===== src/rtl/register_bank.sv =====
// ============================================================================
// register_bank
// ----------------------------------------------------------------------------
// Parametrised bank of general-purpose CPU registers. It replaces the separate
// A, B and instruction registers with one indexed storage array.
//
// Registers load from the shared data bus. Two combinational read ports feed
// the ALU and control logic. One selected register can be driven back onto
// the bus. One register per cycle can be incremented or decremented in place,
// with registered carry/zero flags, for stack-pointer and loop-counter use.
//
// Parameters:
//   WIDTH    - data width of every register and of the bus
//   NUM_REGS - number of registers, 2..2**ADDR_W
//   ADDR_W   - width of every register-select input
//
// Ports:
//   clk      in   rising-edge clock
//   clr      in   asynchronous active-high reset (registers and flags -> 0)
//   bus      in   data bus value to load
//   wi       in   write enable: load bus into regs[wsel]
//   wsel     in   write target index
//   inc      in   increment regs[csel]
//   dec      in   decrement regs[csel]
//   csel     in   count target index
//   rsel_a   in   read port A index
//   rsel_b   in   read port B index
//   out_a    out  regs[rsel_a], combinational
//   out_b    out  regs[rsel_b], combinational
//   oe       in   bus output enable
//   osel     in   register to drive onto the bus
//   bus_out  out  regs[osel] when oe=1, else 0 (safe to OR onto the bus)
//   bus_oe   out  copy of oe for the bus mux
//   carry    out  last count operation wrapped
//   zero     out  last count result was 0
//
// Optional feature (macro REGISTER_BANK_BYPASS_EN):
//   When defined, a read port whose index matches an in-range write returns
//   bus in the same cycle (write-to-read forwarding). Count results are never
//   forwarded. Do not enable it where bus_out can feed back into bus, because
//   that forms a combinational loop.
// ============================================================================
module register_bank #(
    parameter int WIDTH    = 8,
    parameter int NUM_REGS = 4,
    parameter int ADDR_W   = 2
) (
    input  logic              clk,
    input  logic              clr,
    input  logic [WIDTH-1:0]  bus,
    input  logic              wi,
    input  logic [ADDR_W-1:0] wsel,
    input  logic              inc,
    input  logic              dec,
    input  logic [ADDR_W-1:0] csel,
    input  logic [ADDR_W-1:0] rsel_a,
    input  logic [ADDR_W-1:0] rsel_b,
    output logic [WIDTH-1:0]  out_a,
    output logic [WIDTH-1:0]  out_b,
    input  logic              oe,
    input  logic [ADDR_W-1:0] osel,
    output logic [WIDTH-1:0]  bus_out,
    output logic              bus_oe,
    output logic              carry,
    output logic              zero
);

    logic [WIDTH-1:0] regs [NUM_REGS];

    logic             wr_en;
    logic             cnt_en;
    logic             cnt_apply;
    logic [WIDTH-1:0] cnt_src;
    logic [WIDTH-1:0] cnt_result;
    logic             cnt_carry;

    // Out-of-range indices decode to nothing, so they read as 0.
    function automatic logic [WIDTH-1:0] read_reg(input logic [ADDR_W-1:0] idx);
        logic [WIDTH-1:0] result;
        result = '0;
        for (int i = 0; i < NUM_REGS; i++) begin
            if (idx == ADDR_W'(i)) begin
                result = regs[i];
            end
        end
        return result;
    endfunction

    function automatic logic in_range(input logic [ADDR_W-1:0] idx);
        logic hit;
        hit = 1'b0;
        for (int i = 0; i < NUM_REGS; i++) begin
            if (idx == ADDR_W'(i)) begin
                hit = 1'b1;
            end
        end
        return hit;
    endfunction

    // A count is valid only when exactly one of inc/dec is set and the target
    // exists. A write to the same register wins and suppresses the count,
    // including its flag update.
    always_comb begin
        wr_en      = wi && in_range(wsel);
        cnt_en     = (inc ^ dec) && in_range(csel);
        cnt_apply  = cnt_en && !(wr_en && (wsel == csel));
        cnt_src    = read_reg(csel);
        cnt_result = inc ? (cnt_src + WIDTH'(1)) : (cnt_src - WIDTH'(1));
        cnt_carry  = inc ? (cnt_src == '1) : (cnt_src == '0);
    end

    // Register array: a write takes priority over a count on the same index.
    // A write and a count on different indices both take effect.
    always_ff @(posedge clk or posedge clr) begin
        if (clr) begin
            for (int i = 0; i < NUM_REGS; i++) begin
                regs[i] <= '0;
            end
        end else begin
            for (int i = 0; i < NUM_REGS; i++) begin
                if (wr_en && (wsel == ADDR_W'(i))) begin
                    regs[i] <= bus;
                end else if (cnt_apply && (csel == ADDR_W'(i))) begin
                    regs[i] <= cnt_result;
                end
            end
        end
    end

    // Flags change only on an applied count. Otherwise they hold.
    always_ff @(posedge clk or posedge clr) begin
        if (clr) begin
            carry <= 1'b0;
            zero  <= 1'b0;
        end else if (cnt_apply) begin
            carry <= cnt_carry;
            zero  <= (cnt_result == '0);
        end
    end

    // Read ports. Stored registers already sit at 0 while clr is high. The
    // forwarding path is also gated by clr so that reads stay 0 during reset.
`ifdef REGISTER_BANK_BYPASS_EN
    always_comb begin
        out_a   = (!clr && wr_en && (rsel_a == wsel)) ? bus : read_reg(rsel_a);
        out_b   = (!clr && wr_en && (rsel_b == wsel)) ? bus : read_reg(rsel_b);
        bus_out = '0;
        if (oe) begin
            bus_out = (!clr && wr_en && (osel == wsel)) ? bus : read_reg(osel);
        end
    end
`else
    always_comb begin
        out_a   = read_reg(rsel_a);
        out_b   = read_reg(rsel_b);
        bus_out = oe ? read_reg(osel) : '0;
    end
`endif

    assign bus_oe = oe;

endmodule

===== config.mk =====
export PLATFORM = asap7
export DESIGN_NAME = register_bank
export DESIGN_NICKNAME = d
export VERILOG_FILES = /design/src/rtl/register_bank.sv
export SDC_FILE = /design/constraint.sdc
export NUM_CORES = 1
export LEC_CHECK = 0
export BUFFER_PORTS_ARGS = -buffer_cell BUFx2_ASAP7_75t_R
export CORE_UTILIZATION = 55
export CORNER = WC
export CTS_CLUSTER_SIZE = 14
export DETAILED_ROUTE_END_ITERATION = 7
export GPL_ROUTABILITY_DRIVEN = 1
export GPL_TIMING_DRIVEN = 0
export PLACE_DENSITY = 0.79
export SLEW_MARGIN = 10
export SYNTH_ARGS = -nofsm -noshare
export SYNTH_HDL_FRONTEND = slang
export SYNTH_SLANG_ARGS = --single-unit

===== constraint.sdc =====
# times in ps, capacitances in fF
create_clock -name clk -period 710 [get_ports clk]
set_clock_uncertainty 10 [all_clocks]
set_input_delay 142 -clock clk [delete_from_list [all_inputs] [get_ports clk]]
set_output_delay 142 -clock clk [all_outputs]
set_load 3 [all_outputs]

==> out/results.tsv <==
metric	value	unit
status	complete, no violations	
grt_pass1_vias	3788	
power.internal	127	uW
routed-via-count	4259	
seq_area	12.9	sq um
tritoncts	done	
finalCritPeriodShare	0.934	
grt_overflow_total	0	
crit_type	in2reg	
post-route-cell-area	58.3	sq um
routed_wl	1270	um
drc	0	
multi_input_area	32.8	sq um
drive_above_1_share	0.374	
busiest_layer	M2	
finalSetupViolations	0	
cap_violations	0	
core_area	89.8	sq um
portBuffers	46	
slew_violations	0	
netlist_instances	407	
antenna_left	0	
yosys_warnings	1	
post-cts-setup-buffers	0	
switchingPower	92.8	uW
r2r-start	regs[8]$_DFFE_PP0P_	
post_drt_wl_per_cell	2.24	um
cts.clk_slew.worst_paths	51	ps
rows	35	
place_area	57.5	sq um
power_frac_clock	0.136	
die_h	11.6	um
root_buffer	BUFx2	
nFillCells	514	
initial_utilization	0.561	
irDropWorstVdd	1.20	mV
synth-seq-cells	34	
area_growth	15.7	%
cp_max_fo	7	
hold_class	in2async	
clock_latency	78	ps
grtUsagem4	0.0271	
place_congestion	0.568	
power_density	3780	nW/um^2
firstDrtPassIters	4	
endpoint_kind	register	
synth_seq_area_share	0.256	
start_kind	input port	
grtUsagem3	0.244	
dieArea	134	sq um
dp_hpwl	998	um
io_pins	51	
syn_area	50.4	sq um
cts_resized	0	
postCtsHoldBufs	0	
cts.sinks	34	
grtUsagem2	0.270	
drtIter0Drc	175	
worstPathRequired	749	ps
htree_levels	2	
clock_path_buffers	2	
tightest_slew	188	ps
rsz0062_at_grt	false	
grt_max_degree	19	
total_leakage_power	0.541	uW
final_core_util	0.649	
grt_use_total	0.115	
synth.distinct_cells	39	
switching_share	0.421	
diodes	0	
cts_inserted_buffers	5	
vias_per_cell	7.54	
setup.worst_path.start	csel[1]	
avgSynthCellArea	0.124	sq um
cp.arrival	703	ps
grt_pass1_wl	1980	um
relSlewSlack	0.412	
max_freq	1.51	GHz
comb_power_share	0.551	
die_x	11.6	um
period_minus_slack	663	ps
power_frac_seq	0.313	
nets	519	
hold_violations	0	
-- kinds of logic (layout without fill, tap and decap cells) --
kind of cell,count (synthesis),in the layout,share of synthesized area
other,1,34,0.000868
AND/OR/NAND/NOR,131,131,0.237
flip-flops,34,34,0.256
AO/OA/AOI/OAI,154,154,0.378
XOR/XNOR,10,10,0.0327
buffers and inverters,76,131,0.0920
adder cells (fa/ha/maj),1,1,0.00405
-- synth_stat cells (all sizes together) --
master     instances  area (sq um)
OA22               2         0.292
AO32               1         0.117
AO211              7          1.63
NOR2              41          3.70
AND3               4         0.350
FA                 1         0.204
AOI211             7          1.22
TIEHI              1        0.0437
DFFASRHQN         34          12.9
OA211             41          4.78
AO22               7         0.919
OR5                6         0.700
AND5               1         0.117
NAND2             46          4.02
XNOR2              9          1.49
AND2              20          1.75
AO221             24          3.50
INV               46          2.06
OAI22              1         0.146
OR4                6         0.612
AO21              40          3.50
OR2                3         0.262
AOI22              3         0.437
NOR3               1         0.160
XOR2               1         0.160
OA21              13          1.33
AND4               1         0.102
AOI21              5         0.583
AO31               2         0.467
OAI21              1         0.117
OR3                2         0.175
BUF               30          2.58
-- flip-flops by register name, summed over array words and instances (netlist names) --
signal  cells
carry       1
regs       32
zero        1
-- cells in the final DEF, fill, tap and decap left out, types with 3 or more instances in the layout --
| cell | synthesis | layout |
|---|---|---|
| XNOR2x2 | 6 | 6 |
| AOI22x1 | 3 | 3 |
| AND2x2 | 20 | 20 |
| AND3x1 | 4 | 4 |
| NOR2x1 | 39 | 39 |
| INVx1 | 44 | 43 |
| AO211x2 | 7 | 7 |
| BUFx6f | 4 | 4 |
| OR5x1 | 6 | 6 |
| OA211x2 | 41 | 41 |
| OR4x1 | 6 | 6 |
| AOI211x1 | 7 | 7 |
| BUFx2 | 21 | 73 |
| AO21x1 | 40 | 40 |
| NAND2x1 | 46 | 46 |
| OR2x2 | 3 | 3 |
| BUFx3 | 4 | 4 |
| XNOR2x1 | 3 | 3 |
| TIEHIx1 | 1 | 34 |
| AOI21x1 | 5 | 5 |
| OA21x2 | 13 | 13 |
| DFFASRHQNx1 | 34 | 34 |
| AO22x1 | 7 | 7 |
| AO221x1 | 24 | 24 |
-- path summary, 6_finish.rpt --
check,slack (ps),depth (start not counted),to
worst max register to register,55,12,zero$_DFFE_PP0P_
worst min register to register,75,1,carry$_DFFE_PP0P_
min in group clk,75,1,carry$_DFFE_PP0P_
worst min-delay path,70,2,regs[31]$_DFFE_PP0P_
max in group asynchronous,506,3,regs[24]$_DFFE_PP0P_
worst max-delay path,47,13,zero$_DFFE_PP0P_
-- layer usage --
| layer | routed length [um] | part of all wire |
|---|---|---|
| M7 | 0 | 0 |
| M2 | 448 | 0.35 |
| M6 | 0 | 0 |
| M3 | 627 | 0.50 |
| M4 | 169 | 0.13 |
| M5 | 20 | 0.016 |
-- per-stage QoR --
stage               total power, uW  std cells  hold WS [ps]  setup TNS (ps)  worst slack, ps
floorplan                       166        440          70.7               0             63.2
global placement                188        556          74.6           -37.5            -24.3
detailed placement              190        557          76.4           -34.2            -24.0
CTS                             219        565          70.3               0             56.2
global route                    228        565          67.4               0             30.9
finish                          221        565          70.0               0             46.6
-- worst max-delay path, cell delays in order --
cell	delay, ps
BUFx2	39
INVx1	42
OA211x2	77
NOR2x1	43
INVx2	40
FAx1	55
INVx1	34
NAND2x1	31
OA22x2	40
XNOR2x2	65
AOI211x1	27
AO32x1	40
BUFx3	25
-- power groups by stage --
stage | combinational [uW] | clock [uW] | sequential (uW)
finish | 122 | 30.1 | 69.0
global route | 127 | 31.5 | 69.8
CTS | 120 | 30.2 | 68.6
detailed placement | 120 | 0 | 69.8
global placement | 118 | 0 | 69.7
floorplan | 98.5 | 0 | 67.2
-- final cells by class --
type,count,area share
buffer,30,0.0443
clock buffer,8,0.0140
inverter,46,0.0355
multi-input combinational,296,0.563
sequential,34,0.221
tap,70,0.0350
tie,34,0.0255
timing repair buffer,47,0.0615
(Power assumes the default switching activity.)
